<file path="config.mk">
export PLATFORM = ihp-sg13g2
export DESIGN_NAME = overlay_sched
export DESIGN_NICKNAME = d
export VERILOG_FILES = /design/src/rtl/overlay_pkg.sv /design/src/rtl/overlay_rr_arb.sv /design/src/rtl/overlay_sched.sv
export SDC_FILE = /design/constraint.sdc
export NUM_CORES = 1
export LEC_CHECK = 0
export ABC_AREA = 1
export BUFFER_PORTS_ARGS = -buffer_cell sg13g2_buf_2
export CORE_MARGIN = 20
export CORE_UTILIZATION = 49
export DETAILED_ROUTE_END_ITERATION = 12
export PLACE_DENSITY = 0.78
export RECOVER_POWER = 25
export SLEW_MARGIN = 5
export SYNTH_ARGS = -nofsm -noshare
export SYNTH_HDL_FRONTEND = slang
export SYNTH_SLANG_ARGS = --single-unit
</file>
<file path="constraint.sdc">
create_clock -name clk -period 1.4 [get_ports clk]
set_input_delay 0.28 -clock clk [delete_from_list [all_inputs] [get_ports clk]]
set_output_delay 0.28 -clock clk [all_outputs]
set_load 0.02 [all_outputs]
</file>
<file path="src/rtl/overlay_pkg.sv">
// Shared types and constants for the overlay position scheduler.
package overlay_pkg;

  typedef enum logic [1:0] {
    WAIT_LOCK = 2'd0,
    WARMUP    = 2'd1,
    RUN       = 2'd2
  } ovl_state_t;

  localparam int   COORD_W   = 10;
  localparam logic TGT_BOX   = 1'b0;
  localparam logic TGT_CROSS = 1'b1;

endpackage

</file>
<file path="src/rtl/overlay_rr_arb.sv">
// Two-requester round-robin arbiter. The priority pointer only matters when
// both requesters are eligible; after an accept it passes to the loser.
module overlay_rr_arb (
  input  logic       clk,
  input  logic       rst_n,
  input  logic [1:0] i_elig,
  input  logic       i_advance,
  output logic [1:0] o_grant
);

  logic r_ptr;

  // One-hot grant: a lone eligible requester wins, a tie goes to the pointer
  always_comb begin
    o_grant = i_elig;
    if (i_elig == 2'b11) begin
      o_grant = r_ptr ? 2'b10 : 2'b01;
    end
  end

  // Hand priority to the requester that did not win the accepted transfer
  always_ff @(posedge clk or negedge rst_n) begin
    if (!rst_n) begin
      r_ptr <= 1'b0;
    end else if (i_advance) begin
      r_ptr <= o_grant[0];
    end
  end

endmodule

</file>
<file path="src/rtl/overlay_sched.sv">
// Frame-synchronous position scheduler for the box and crosshair overlays.
// Updates are arbitrated into shadow registers and committed on vsync so the
// renderers never see a position change mid-frame. Video stays gated until
// the clock wizard locks and a number of warm-up frames have passed.
module overlay_sched
  import overlay_pkg::*;
#(
  parameter int   H_ACTIVE     = 640,
  parameter int   V_ACTIVE     = 480,
  parameter logic VS_POL       = 1'b0,
  parameter int   BLANK_FRAMES = 2,
  parameter int   BOX_X0       = 320,
  parameter int   BOX_Y0       = 240,
  parameter int   CROSS_X0     = 320,
  parameter int   CROSS_Y0     = 240
) (
  input  logic               clk,
  input  logic               rst_n,
  input  logic               locked,
  input  logic               vsync,
  input  logic               req0_valid,
  output logic               req0_ready,
  input  logic               req0_sel,
  input  logic [COORD_W-1:0] req0_x,
  input  logic [COORD_W-1:0] req0_y,
  input  logic               req1_valid,
  output logic               req1_ready,
  input  logic               req1_sel,
  input  logic [COORD_W-1:0] req1_x,
  input  logic [COORD_W-1:0] req1_y,
  output logic [COORD_W-1:0] box_x,
  output logic [COORD_W-1:0] box_y,
  output logic [COORD_W-1:0] cross_x,
  output logic [COORD_W-1:0] cross_y,
  output logic               video_en,
  output logic               commit_pulse,
  output logic               pend_box,
  output logic               pend_cross,
  output logic [15:0]        frame_cnt
);

  localparam logic [COORD_W-1:0] X_LIM     = COORD_W'(H_ACTIVE - 1);
  localparam logic [COORD_W-1:0] Y_LIM     = COORD_W'(V_ACTIVE - 1);
  localparam logic [3:0]         WARM_LAST = 4'(BLANK_FRAMES - 1);

  // Saturate a requested coordinate to the last visible pixel
  function automatic logic [COORD_W-1:0] sat_coord(
    input logic [COORD_W-1:0] v,
    input logic [COORD_W-1:0] lim
  );
    return (v > lim) ? lim : v;
  endfunction

  ovl_state_t                r_state;
  ovl_state_t                w_state_nxt;
  logic [3:0]                r_wcnt;
  logic [3:0]                w_wcnt_nxt;
  logic                      r_vs_prev;
  logic                      w_vs_act;
  logic                      w_vs_edge;
  logic                      w_active;
  logic                      w_commit;
  logic [1:0]                r_pend;
  logic [1:0]                w_pend_nxt;
  logic [1:0][COORD_W-1:0]   r_sh_x;
  logic [1:0][COORD_W-1:0]   r_sh_y;
  logic [1:0][COORD_W-1:0]   r_pos_x;
  logic [1:0][COORD_W-1:0]   r_pos_y;
  logic                      r_video_en;
  logic                      r_commit;
  logic [15:0]               r_frame;
  logic [1:0]                w_elig;
  logic [1:0]                w_grant;
  logic                      w_acc0;
  logic                      w_acc1;
  logic                      w_acc;
  logic                      w_acc_sel;
  logic [COORD_W-1:0]        w_acc_x;
  logic [COORD_W-1:0]        w_acc_y;

  assign w_vs_act  = (vsync == VS_POL);
  assign w_vs_edge = w_vs_act && !r_vs_prev;
  assign w_active  = (r_state != WAIT_LOCK);
  // Loss of lock suppresses the commit in the same cycle
  assign w_commit  = w_vs_edge && w_active && locked;

  // A requester competes only if its target has no update already waiting
  assign w_elig[0] = req0_valid && !r_pend[req0_sel];
  assign w_elig[1] = req1_valid && !r_pend[req1_sel];

  overlay_rr_arb u_arb (
    .clk       (clk),
    .rst_n     (rst_n),
    .i_elig    (w_elig),
    .i_advance (w_acc),
    .o_grant   (w_grant)
  );

  assign req0_ready = w_active && w_grant[0];
  assign req1_ready = w_active && w_grant[1];
  assign w_acc0     = req0_valid && req0_ready;
  assign w_acc1     = req1_valid && req1_ready;
  assign w_acc      = w_acc0 || w_acc1;
  assign w_acc_sel  = w_acc1 ? req1_sel : req0_sel;
  assign w_acc_x    = sat_coord(w_acc1 ? req1_x : req0_x, X_LIM);
  assign w_acc_y    = sat_coord(w_acc1 ? req1_y : req0_y, Y_LIM);

  // Start-up sequencing: wait for lock, count warm-up frames, then run
  always_comb begin
    w_state_nxt = r_state;
    w_wcnt_nxt  = r_wcnt;
    unique case (r_state)
      WAIT_LOCK: begin
        w_wcnt_nxt = '0;
        if (locked) w_state_nxt = WARMUP;
      end
      WARMUP: begin
        if (w_vs_edge) begin
          if (r_wcnt == WARM_LAST) begin
            w_state_nxt = RUN;
            w_wcnt_nxt  = '0;
          end else begin
            w_wcnt_nxt = r_wcnt + 4'd1;
          end
        end
      end
      RUN: begin
        w_wcnt_nxt = '0;
      end
      default: begin
        w_state_nxt = WAIT_LOCK;
        w_wcnt_nxt  = '0;
      end
    endcase
    if (!locked) begin
      w_state_nxt = WAIT_LOCK;
      w_wcnt_nxt  = '0;
    end
  end

  // Pending flags: a commit drains every shadow, an accept refills one target
  always_comb begin
    w_pend_nxt = r_pend;
    if (w_commit) w_pend_nxt = 2'b00;
    if (w_acc) w_pend_nxt[w_acc_sel] = 1'b1;
    if (!locked) w_pend_nxt = 2'b00;
  end

  // Control state, committed positions and status outputs
  always_ff @(posedge clk or negedge rst_n) begin
    if (!rst_n) begin
      r_state            <= WAIT_LOCK;
      r_wcnt             <= '0;
      r_vs_prev          <= 1'b1;
      r_pend             <= 2'b00;
      r_video_en         <= 1'b0;
      r_commit           <= 1'b0;
      r_frame            <= '0;
      r_pos_x[TGT_BOX]   <= COORD_W'(BOX_X0);
      r_pos_y[TGT_BOX]   <= COORD_W'(BOX_Y0);
      r_pos_x[TGT_CROSS] <= COORD_W'(CROSS_X0);
      r_pos_y[TGT_CROSS] <= COORD_W'(CROSS_Y0);
    end else begin
      r_state    <= w_state_nxt;
      r_wcnt     <= w_wcnt_nxt;
      r_vs_prev  <= w_vs_act;
      r_pend     <= w_pend_nxt;
      r_video_en <= (w_state_nxt == RUN);
      r_commit   <= w_commit && (|r_pend);
      if (w_commit && (r_state == RUN)) r_frame <= r_frame + 16'd1;
      if (w_commit && r_pend[TGT_BOX]) begin
        r_pos_x[TGT_BOX] <= r_sh_x[TGT_BOX];
        r_pos_y[TGT_BOX] <= r_sh_y[TGT_BOX];
      end
      if (w_commit && r_pend[TGT_CROSS]) begin
        r_pos_x[TGT_CROSS] <= r_sh_x[TGT_CROSS];
        r_pos_y[TGT_CROSS] <= r_sh_y[TGT_CROSS];
      end
    end
  end

  // Shadow capture; contents only matter while the matching pending flag is set
  always_ff @(posedge clk) begin
    if (w_acc) begin
      r_sh_x[w_acc_sel] <= w_acc_x;
      r_sh_y[w_acc_sel] <= w_acc_y;
    end
  end

  assign box_x        = r_pos_x[TGT_BOX];
  assign box_y        = r_pos_y[TGT_BOX];
  assign cross_x      = r_pos_x[TGT_CROSS];
  assign cross_y      = r_pos_y[TGT_CROSS];
  assign video_en     = r_video_en;
  assign commit_pulse = r_commit;
  assign pend_box     = r_pend[TGT_BOX];
  assign pend_cross   = r_pend[TGT_CROSS];
  assign frame_cnt    = r_frame;

endmodule

</file>
<file path="ihp-sg13g2_excerpts/config.mk">
# Some lines of ihp-sg13g2/config.mk
# The design's config.mk overrides what is set with ?=.
export DONT_USE_CELLS += \
sg13g2_lgcp_1 \
sg13g2_sighold \
sg13g2_slgcp_1 \
sg13g2_dfrbp_2
export CORE_MARGIN ?= 17.5
export PLACE_DENSITY ?= 0.65
export MIN_ROUTING_LAYER    ?= Metal2
export MAX_ROUTING_LAYER    ?= Metal5
</file>
<file path="ihp-sg13g2_excerpts/tech.lef">
# Some lines of ihp-sg13g2/lef/sg13g2_tech.lef
LAYER Metal1
  TYPE ROUTING ;
  DIRECTION HORIZONTAL ;
  PITCH 0.42 ;
  WIDTH 0.16 ;
END Metal1
LAYER Metal2
  TYPE ROUTING ;
  DIRECTION VERTICAL ;
  PITCH 0.48 ;
  WIDTH 0.20 ;
END Metal2
LAYER Metal3
  TYPE ROUTING ;
  DIRECTION HORIZONTAL ;
  PITCH 0.42 ;
  WIDTH 0.20 ;
END Metal3
LAYER Metal4
  TYPE ROUTING ;
  DIRECTION VERTICAL ;
  PITCH 0.48 ;
  WIDTH 0.20 ;
END Metal4
LAYER Metal5
  TYPE ROUTING ;
  DIRECTION HORIZONTAL ;
  PITCH 0.42 ;
  WIDTH 0.20 ;
END Metal5
# Some lines of ihp-sg13g2/lef/sg13g2_stdcell.lef
SITE CoreSite
  CLASS CORE ;
  SIZE 0.48 BY 3.78 ;
END CoreSite
</file>
<file path="ihp-sg13g2_excerpts/setRC.tcl">
# Some lines of ihp-sg13g2/setRC.tcl
# Resistance in kohm and capacitance in pF, per um of wire. Final timing uses extracted values instead.
set_layer_rc -layer Metal2 -resistance 2.53519E-03 -capacitance 1.69121E-04
set_layer_rc -layer Metal3 -resistance 1.54329E-03 -capacitance 1.82832E-04
set_layer_rc -layer Metal4 -resistance 6.31424E-04 -capacitance 1.66454E-04
set_layer_rc -layer Metal5 -resistance 6.84051E-04 -capacitance 8.57431E-05
set_wire_rc -signal -resistance 2.07259E-03 -capacitance 1.73072E-04
set_wire_rc -clock -resistance 2.48603E-03 -capacitance 1.44812E-04
</file>
<file path="ihp-sg13g2_excerpts/cells.lib">
/* Excerpt of the cell library that the flow read, with its values unchanged. Cells: for some kinds
   of gate, the type with the most total area after synthesis. It also covers part of the worst
   setup path after layout. Delay tables are given for some arcs of that path. Other cells,
   attributes and tables are omitted. */
/* ihp-sg13g2/lib/sg13g2_stdcell_typ_1p20V_25C.lib */
library (sg13g2_stdcell_typ_1p20V_25C) {
  delay_model : table_lookup;
  capacitive_load_unit (1,pf);
  leakage_power_unit : "1pW";
  time_unit : "1ns";
  voltage_unit : "1V";
  input_threshold_pct_fall : 50;
  input_threshold_pct_rise : 50;
  nom_temperature : 25;
  nom_voltage : 1.2;
  output_threshold_pct_fall : 50;
  output_threshold_pct_rise : 50;
  slew_lower_threshold_pct_fall : 20;
  slew_lower_threshold_pct_rise : 20;
  slew_upper_threshold_pct_fall : 80;
  slew_upper_threshold_pct_rise : 80;
  operating_conditions (sg13g2_stdcell_typ_1p20V_25C) {
    process : 1;
    temperature : 25;
    voltage : 1.2;
  }
  lu_table_template (TIMING_DELAY_7x7ds1) {
    variable_1 : input_net_transition;
    variable_2 : total_output_net_capacitance;
  }
  cell (sg13g2_buf_8) {
    area : 23.5872;
    pin (X) {
      direction : "output";
      function : "A";
      timing () {
        related_pin : "A";
        timing_sense : positive_unate;
        timing_type : combinational;
        cell_rise (TIMING_DELAY_7x7ds1) {
          index_1 ("0.0186, 0.0966, 0.174, 0.3294, 0.6408, 1.263, 2.5074");
          index_2 ("0.001, 0.1872, 0.312, 0.5184, 0.864, 1.44, 2.4");
          values ( \
            "0.0558704, 0.128711, 0.172578, 0.244419, 0.365035, 0.565099, 0.898737", \
            "0.0936785, 0.167695, 0.211413, 0.283443, 0.403843, 0.604508, 0.938082", \
            "0.118276, 0.194256, 0.23788, 0.309986, 0.430223, 0.630608, 0.964049", \
            "0.153844, 0.234287, 0.277558, 0.348997, 0.468887, 0.668695, 1.00243", \
            "0.202884, 0.292883, 0.335451, 0.406911, 0.526009, 0.725633, 1.05896", \
            "0.269509, 0.377137, 0.419155, 0.489546, 0.608051, 0.806617, 1.13888", \
            "0.359444, 0.487487, 0.536873, 0.606497, 0.725066, 0.923544, 1.25452" \
          );
        }
      }
    }
    pin (A) {
      direction : "input";
      capacitance : 0.00856578;
      rise_capacitance : 0.00870885;
      fall_capacitance : 0.00842272;
    }
  }
  cell (sg13g2_dfrbpq_1) {
    area : 48.9888;
    cell_leakage_power : 510.516;
    pin (Q) {
      direction : "output";
      function : "IQ";
    }
    pin (CLK) {
      direction : "input";
      capacitance : 0.00276968;
      rise_capacitance : 0.00296935;
      fall_capacitance : 0.00253673;
    }
    pin (D) {
      direction : "input";
      capacitance : 0.00141962;
      rise_capacitance : 0.00140953;
      fall_capacitance : 0.00142972;
    }
    pin (RESET_B) {
      direction : "input";
      capacitance : 0.00508666;
      rise_capacitance : 0.00509659;
      fall_capacitance : 0.00507838;
    }
    ff (IQ,IQN) {
      clear : "RESET_B'";
      clocked_on : "CLK";
      next_state : "D";
    }
  }
  cell (sg13g2_inv_2) {
    area : 7.2576;
    pin (Y) {
      direction : "output";
      function : "!(A)";
      timing () {
        related_pin : "A";
        timing_sense : negative_unate;
        timing_type : combinational;
        cell_rise (TIMING_DELAY_7x7ds1) {
          index_1 ("0.0186, 0.0966, 0.174, 0.3294, 0.6408, 1.263, 2.5074");
          index_2 ("0.001, 0.0468, 0.078, 0.1296, 0.216, 0.36, 0.6");
          values ( \
            "0.0178818, 0.0843021, 0.127549, 0.198992, 0.318416, 0.517816, 0.849262", \
            "0.0336635, 0.126716, 0.171697, 0.243441, 0.362913, 0.562381, 0.893961", \
            "0.0413265, 0.160105, 0.210484, 0.285225, 0.40538, 0.604393, 0.936297", \
            "0.0504743, 0.212087, 0.275556, 0.362528, 0.490817, 0.692684, 1.02415", \
            "0.0607632, 0.287058, 0.372857, 0.486796, 0.641531, 0.862875, 1.20346", \
            "0.0707555, 0.383972, 0.507, 0.661913, 0.86813, 1.14253, 1.5285", \
            "0.0768273, 0.504002, 0.678295, 0.903117, 1.18919, 1.56176, 2.05379" \
          );
        }
      }
    }
    pin (A) {
      direction : "input";
      capacitance : 0.00567488;
      rise_capacitance : 0.0057764;
      fall_capacitance : 0.00557335;
    }
  }
  cell (sg13g2_mux2_1) {
    area : 18.144;
    cell_leakage_power : 246.339;
    pin (X) {
      direction : "output";
      function : "(!S*A0)+(S*A1)";
    }
    pin (A0) {
      direction : "input";
      capacitance : 0.00278055;
      rise_capacitance : 0.00282301;
      fall_capacitance : 0.00273808;
    }
    pin (A1) {
      direction : "input";
      capacitance : 0.00288461;
      rise_capacitance : 0.0029269;
      fall_capacitance : 0.00284232;
    }
    pin (S) {
      direction : "input";
      capacitance : 0.00505031;
      rise_capacitance : 0.00509659;
      fall_capacitance : 0.00500403;
    }
  }
  cell (sg13g2_nand2_1) {
    area : 7.2576;
    cell_leakage_power : 81.2456;
    pin (Y) {
      direction : "output";
      function : "!(A*B)";
    }
    pin (A) {
      direction : "input";
      capacitance : 0.00288593;
      rise_capacitance : 0.00292764;
      fall_capacitance : 0.00284422;
    }
    pin (B) {
      direction : "input";
      capacitance : 0.00297812;
      rise_capacitance : 0.00309603;
      fall_capacitance : 0.0028602;
    }
  }
  cell (sg13g2_o21ai_1) {
    area : 9.072;
    cell_leakage_power : 126.64;
    pin (Y) {
      direction : "output";
      function : "!((A1+A2)*B1)";
      timing () {
        related_pin : "A2";
        timing_sense : negative_unate;
        timing_type : combinational;
        cell_fall (TIMING_DELAY_7x7ds1) {
          index_1 ("0.0186, 0.0966, 0.174, 0.3294, 0.6408, 1.263, 2.5074");
          index_2 ("0.001, 0.0234, 0.039, 0.0648, 0.108, 0.18, 0.3");
          values ( \
            "0.0393224, 0.133673, 0.19786, 0.304057, 0.481726, 0.777599, 1.27088", \
            "0.0625656, 0.168741, 0.233757, 0.340186, 0.518086, 0.81456, 1.30742", \
            "0.0752713, 0.197652, 0.26575, 0.373535, 0.551716, 0.848064, 1.34173", \
            "0.0903018, 0.244209, 0.320506, 0.435625, 0.617644, 0.914489, 1.40805", \
            "0.105905, 0.314431, 0.408094, 0.540585, 0.739224, 1.04678, 1.54334", \
            "0.119384, 0.412472, 0.536391, 0.703169, 0.938571, 1.28172, 1.80436", \
            "0.127418, 0.532428, 0.707497, 0.935265, 1.23622, 1.65535, 2.25106" \
          );
        }
      }
    }
    pin (A1) {
      direction : "input";
      capacitance : 0.00337155;
      rise_capacitance : 0.00346418;
      fall_capacitance : 0.00327892;
    }
    pin (A2) {
      direction : "input";
      capacitance : 0.0033406;
      rise_capacitance : 0.00352754;
      fall_capacitance : 0.00315366;
    }
    pin (B1) {
      direction : "input";
      capacitance : 0.00320963;
      rise_capacitance : 0.00329962;
      fall_capacitance : 0.00311964;
    }
  }
}
</file>
Word-level counts from Yosys, hierarchy flattened
Cells that the tools add are included.
{ "word_totals": {"elab_cells": 81, "register_bits": 108, "in_bits": 48, "output_inout_bits": 62} }
{ "classes": {"n_bitwise": 2, "reduce_logical": 21, "n_addsub": 2, "n_eq_ne": 6, "n_mux": 28, "n_lt_le_gt_ge": 6} }
{ "ops": {"columns": ["operator", "n"], "rows": [
  ["10-bit two-way mux", 5],
  ["20-bit bitwise mux", 2],
  ["16-bit by 1-bit adder with 16-bit output, second input constant", 1],
  ["2-bit two-way mux", 8],
  ["4-bit two-way mux", 4],
  ["1-bit logical AND", 14],
  ["10-bit demux with 1-bit select", 1],
  ["10-bit > comparator, second input constant", 1],
  ["10-bit by 9-bit > comparator with 1-bit output, second input constant", 1],
  ["2-bit == test, second input constant", 3],
  ["1-bit by 2-bit < comparator with 1-bit output, second input constant", 3],
  ["1-bit two-way mux", 6],
  ["2-bit one-hot mux with 3 select lines", 1],
  ["4-bit by 1-bit adder with 4-bit output, second input constant", 1],
  ["4-bit by 1-bit == test with 1-bit output, second input constant", 1],
  ["1-bit logical NOT", 3],
  ["3-bit != test, second input constant", 1],
  ["2-bit by 1-bit == test with 1-bit output, second input constant", 1],
  ["2-bit logical NOT", 1],
  ["2-bit OR", 1],
  ["2-bit nonzero test", 1],
  ["2-bit OR reduction", 1],
  ["1-bit demux with 1-bit select", 1],
  ["1-bit greater-or-equal comparator, second input constant", 1],
  ["2 further kinds", 2]
]} }

Depth between registers and ports, before layout
{ "depth": {"word_depth": 16, "depth_mapped": 13, "mapped_depth_nobuf": 12} }

Cells and area by module
A second synthesis with hierarchy kept.
{ "unflattened": {"cells_unflattened": 484, "hier_area_um2": 8270.0} }
{ "modules_own_cells": {"columns": ["module", "cells_per_inst", "seq_area_each_um2", "n_inst", "area_per_inst_um2"], "rows": [
  ["overlay_sched", 476, 4996.9, 1, 8157.5],
  ["overlay_rr_arb", 8, 49.0, 1, 112.5]
]} }

Worst setup path before layout
Ideal clock, no wire load.
{ "synth_timing": {"kind": "in2reg", "from": "input locked", "to": "register r_frame[10] (netlist: frame_cnt[10])", "arrival_time_ns": 1.253, "setup_ns": 0.125, "required_ns": 1.275, "slack_ns": 0.022, "path_buffers": 0, "path_stages": 10, "path_cell_list": "nand3_1 nor2_2 nand3b_1 nor2_2 nand2_2 nor2b_2 nand2_2 nor3_2 nand2_2 xnor2_1"} }
{ "synth_via": {"elab_chain_cells": 2} }
{ "synth_rtl": {"columns": ["element", "line_no", "source"], "rows": [
  ["from (decl)", "overlay_sched.sv:19", "input logic locked,"],
  ["1-bit logical AND", "overlay_sched.sv:85", "assign w_commit = w_vs_edge && w_active && locked;"],
  ["1-bit logical AND", "overlay_sched.sv:170", "if (w_commit && (r_state == RUN)) r_frame <= r_frame + 16'd1;"],
  ["to (signal assigned)", "overlay_sched.sv:170", null],
  ["to (decl)", "overlay_sched.sv:71", "logic [15:0] r_frame;"]
]} }
No other way between the ends.
A chain may end at the register's enable or synchronous reset.

Worst setup path in the final report
{ "layout_timing": {"from": "register r_pend[1]", "to": "output req0_ready"} }
{ "layout_via": {"elab_chain_cells": 7, "word_cells_on_any_way": 11, "classes_between": "1 x eq/ne; 5 x mux; 5 x reduce/logical"} }
{ "layout_rtl": {"columns": ["element", "line_no", "source"], "rows": [
  ["from (decl)", "overlay_sched.sv:63", "logic [1:0] r_pend;"],
  ["from (signal assigned)", "overlay_sched.sv:167", "r_pend <= w_pend_nxt;"],
  ["1-bit two-way mux (on tied branches) (2 in series)", "overlay_sched.sv:88, overlay_sched.sv:89", null],
  ["1-bit logical NOT (on tied branches)", "overlay_sched.sv:88, overlay_sched.sv:89", null],
  ["1-bit logical AND (on tied branches)", "overlay_sched.sv:88, overlay_sched.sv:89", null],
  ["2-bit == test", "overlay_rr_arb.sv:16", "if (i_elig == 2'b11) begin"],
  ["2-bit two-way mux (*)", "overlay_rr_arb.sv:16", null],
  ["1-bit logical AND (*)", "overlay_sched.sv:99", "assign req0_ready = w_active && w_grant[0];"],
  ["to (decl)", "overlay_sched.sv:22", "output logic req0_ready,"]
]} }
Mark *: on every way between the ends. The rest lies on a longest branch, timed or not. The select of a mux whose other input is x is not followed.

Cells and area after synthesis, for the excerpt's cell types
{ "synth_cell_usage": {"columns": ["cell", "n", "area_um2"], "rows": [
  ["dfrbpq_1", 103, 5045.8],
  ["nand2_1", 125, 907.2],
  ["mux2_1", 26, 471.7],
  ["o21ai_1", 36, 326.6],
  ["other types (24)", 181, 1560.4],
  ["all cells", 471, 8311.8]
]} }

Slew, load and delay along the final worst setup path
With extracted wires. A load is pins plus wire; the timer also models wire resistance, so a delay can differ from the table's value at that load.
{ "layout_path_start": {"kind": "reg2out", "launch_clock_arrival_ns": 0.3334} }
{ "layout_path_arcs": {"columns": ["cell", "arc", "edges", "wire_delay_in_ns", "input_transition_ns", "load_cap_pF", "cell_delay_ns", "out_arrival_ns"], "rows": [
  ["dfrbpq_2", "CLK->Q", "rise->fall", 0.0000, 0.0368, 0.0256, 0.2087, 0.5421],
  ["inv_2", "A->Y", "fall->rise", 0.0006, 0.0518, 0.0052, 0.0316, 0.5744],
  ["o21ai_1", "A2->Y", "rise->fall", 0.0000, 0.0239, 0.0075, 0.0684, 0.6428],
  ["a21oi_2", "B1->Y", "fall->rise", 0.0001, 0.0656, 0.0147, 0.0983, 0.7412],
  ["buf_1", "A->X", "rise->rise", 0.0002, 0.0889, 0.0041, 0.0887, 0.8301],
  ["nor2b_2", "B_N->Y", "rise->rise", 0.0000, 0.0288, 0.0043, 0.0932, 0.9233],
  ["o21ai_1", "B1->Y", "rise->fall", 0.0000, 0.0442, 0.0123, 0.0882, 1.0115],
  ["inv_1", "A->Y", "fall->rise", 0.0001, 0.0918, 0.0098, 0.0726, 1.0842],
  ["buf_8", "A->X", "rise->rise", 0.0001, 0.0592, 0.0246, 0.0847, 1.1690]
]} }
{ "layout_path_end": {"arrival_time_ns": 1.1695, "required_ns": 1.1200, "slack_ns": -0.0495} }

==> out/summary.txt <==
Outcome - complete, but fails checks
Failing checks - max-fanout violations, negative setup slack
Max Clk Rate - 689.9 MHz
Clock-pin slew on the worst setup and hold paths - 0.04 ns
Main area contributors after synthesis - dfrbpq_1 61%, nand2_1 11%, mux2_1 5.7%, o21ai_1 3.9%, inv_1 2.8%
Slew Limit Fails - 0
Post-route minimum period - 1.450 ns
Synthesized flop and latch total - 103
Insertion delay to the later sink of the worst-skew pair - 0.34 ns
Number of inserted diodes - 0
Final count of negative-setup-slack endpoints - 12
Cell repeated most along the worst path - o21ai_1
I/O pin count - 110
Power density over the cells - 751.5 nW/um2
CTS root buffer - buf_4
Most frequent cells after synthesis - 125 x nand2_1, 103 x dfrbpq_1, 42 x inv_1
N_taps - 0
Highest cell delay on the worst timing path - 0.21 ns
Total track usage - 7.905%
Die footprint - 28980 um2
Startpoint type of the worst setup path - flip-flop
Post-Synthesis Cells - 471
Metal4 layer usage reported by global route - 0%
Number of max-fanout violations in the final report - 1
Vias - 3787
Total number of nets in the final design - 761
Synth unique cells - 28
Vias in the first global route - 3940
Hold Violations, Final - 0
Total wire length after detailed routing - 17250 um
Post-synthesis instance area - 8312 um2
Sequential fraction of the synthesis area - 60.71%
Detailed-route wire length per cell - 23.96 um
Global route total overflow - 0
Skew final - 0.005707 ns
Maximum number of pins on one net before global-route repair - 17
CP arrival - 1.17 ns
Detailed-route DRC error count - 0
Category of the worst setup path capture point - output pin
Row count - 33
Die Ht - 170.2 um
Share of the synthesized area in the top cell type - 60.71%
Most used flip-flop cell after synthesis - dfrbpq_1
Required arrival time at the worst endpoint - 1.12 ns
Worst-case vdd ir drop - 0.01053 V
Most used standard cell by instance count after synthesis - nand2_1
Number of DRC markers in iteration 0 - 142
Routed length on Metal2 - 9300 um
Metal4 wire len - 290 um
Accumulated negative setup slack - -0.1884 ns
Warning count from the yosys run - 1
Number of clock buffers inserted by TritonCTS - 17
Ratio of routed vias to standard cells - 5.260
Metal2 Track Usage GR - 19.34%
Max-capacitance violation count - 0
Antenna violations before repair - 0
Metal3 routed WL - 7658 um
Hold buffers post-CTS - 0
Largest fanout of any net on the critical path - 3
Die W - 170.2 um
Crit-path slowest cell - dfrbpq_2
CTS tree - built
Smallest setup slack after layout - -0.04950 ns
Finished Layout Cells - 720
Final Wtd Congestion - 0.5637
Portion of the clock cycle consumed by the worst path in the final layout - 103.5%
HP Class - in2reg
Clock Tree Buf Depth - 2
ANT nets after route - 0
Wire length of the first global-routing pass - 25750 um
Worst hold slack - 0.03928 ns
Starting density of the core - 51.22%
Worst Setup Path Type - reg2out
Post-route total power - 8.332 mW
Metal3 demand-to-capacity share in global routing - 13.00%
DPL Wire Length - 13400 um
Core outline area - 16230 um2
Placed Cells - 667
Static leakage - 406.2 nW
Register-to-register path setup slack - -0.03 ns
Port Buf Inserts - 107
Transition at the pin with the smallest max-transition slack - 0.2834 ns
Setup repair after global routing missed its margin - true
Drt first pass iters - 4
Cell area after layout - 11090 um2
Post-detailed-placement cell area - 10060 um2
Clock Sinks - 103
Dominant cell type by area after synthesis - dfrbpq_1
Critical path cell sequence - inv_2 > o21ai_1 > a21oi_2 > buf_1 > nor2b_2 > o21ai_1 > inv_1 > buf_8
Post-synthesis area per instance - 17.65 um2
Area grow syn2layout - 33.40%
Relative slew slack - 88.70%
Proportion of layout cells with a drive suffix above 1 - 29.58%
Number of H-tree levels - 4
Top Usage Layer GRT - Metal2
[sequential cells by signal, indices dropped and copies added (netlist names)]
register      count
box_x            10
r_wcnt            4
u_arb.r_ptr       1
r_vs_prev         1
r_pend            2
r_sh_y           18
cross_y           9
cross_x          10
r_state           2
frame_cnt        16
r_sh_x           20
box_y             9
commit_pulse      1
[placed cells by master, fill, tap and decap left out, drive strengths merged]
cell	Yosys	final
dfrbpq	103	103
nand2	130	130
nand3b	1	1
nand2b	11	11
nor2b	20	20
o21ai	36	36
xor2	4	4
xnor2	10	10
nand3	13	13
nor2	17	17
inv	43	52
nor4	2	2
a21o	1	1
nand4	4	4
mux2	26	26
and2	1	1
tiehi	1	38
nor3	8	8
a21oi	18	18
buf	21	223
tielo	1	2
[per-layer routing]
layer   part of all wire (%)  vias to the layer above
Metal2                    54                     1698
Metal3                    44                       58
Metal4                   1.7                        0
Metal1                     -                     2031
Metal5                     0                        -
[path summary, 6_finish.rpt]
kind	endpoint	cells past startpoint	startpoint
min in group asynchronous	cross_x[1]	1	rst_n
setup reg to reg	r_sh_y[14]	13	r_pend[0]
hold / removal	r_vs_prev	1	vsync
setup / recovery	req0_ready	8	r_pend[1]
hold reg to reg	frame_cnt[15]	1	frame_cnt[15]
max in group asynchronous	box_y[6]	3	rst_n
[kinds of logic after synthesis]
family                 after synthesis  synth area share [%]
XOR/XNOR                            14                 2.445
flip-flops                         103                 60.71
other                                2                0.1746
multiplexers                        26                 5.676
AO/OA/AOI/OAI                       55                 6.047
buffers and inverters               64                 4.846
AND/OR/NAND/NOR                    207                 20.10
[final cells by class]
cell class | instances | area [um2]
fill | 734 | 5138
multi-input combinational | 302 | 3005
tie | 40 | 290.3
clock inverter | 9 | 48.99
sequential | 103 | 5051
clock buffer | 17 | 391.9
inverter | 43 | 261.3
timing repair buffer | 206 | 2039
[report_power, final]
part / total [mW] / internal (mW) / switching (mW)
logic: 1.47 / 0.684 / 0.788
registers: 5.27 / 5.00 / 0.262
clock network: 1.60 / 0.882 / 0.713
total: 8.33 / 6.57 / 1.76
[stage by stage]
step	util (%)	setup WS [ns]
2_1_floorplan	-	0.02195
3_3_place_gp	62.03	-0.09775
3_5_place_dp	62.03	-0.1454
4_1_cts	65.77	-0.03313
5_1_grt	68.33	-0.1410
6_report	68.33	-0.04950
[repair_timing]
| item | 4_1_cts | 5_1_grt |
|---|---|---|
| pin swaps | 6 | 20 |
| endpoints found under the setup margin | 15 | 46 |
| setup buffers | 4 | 25 |
| resized for setup | 19 | 57 |
[worst max-delay path, delay by kind of cell, from the launching register on]
kind            cells  cell delay, ns
flops               1            0.21
simple gates        1            0.09
compound gates      3            0.26
buf+inv             4            0.27
No activity file was read; power rests on OpenSTA's default activity.
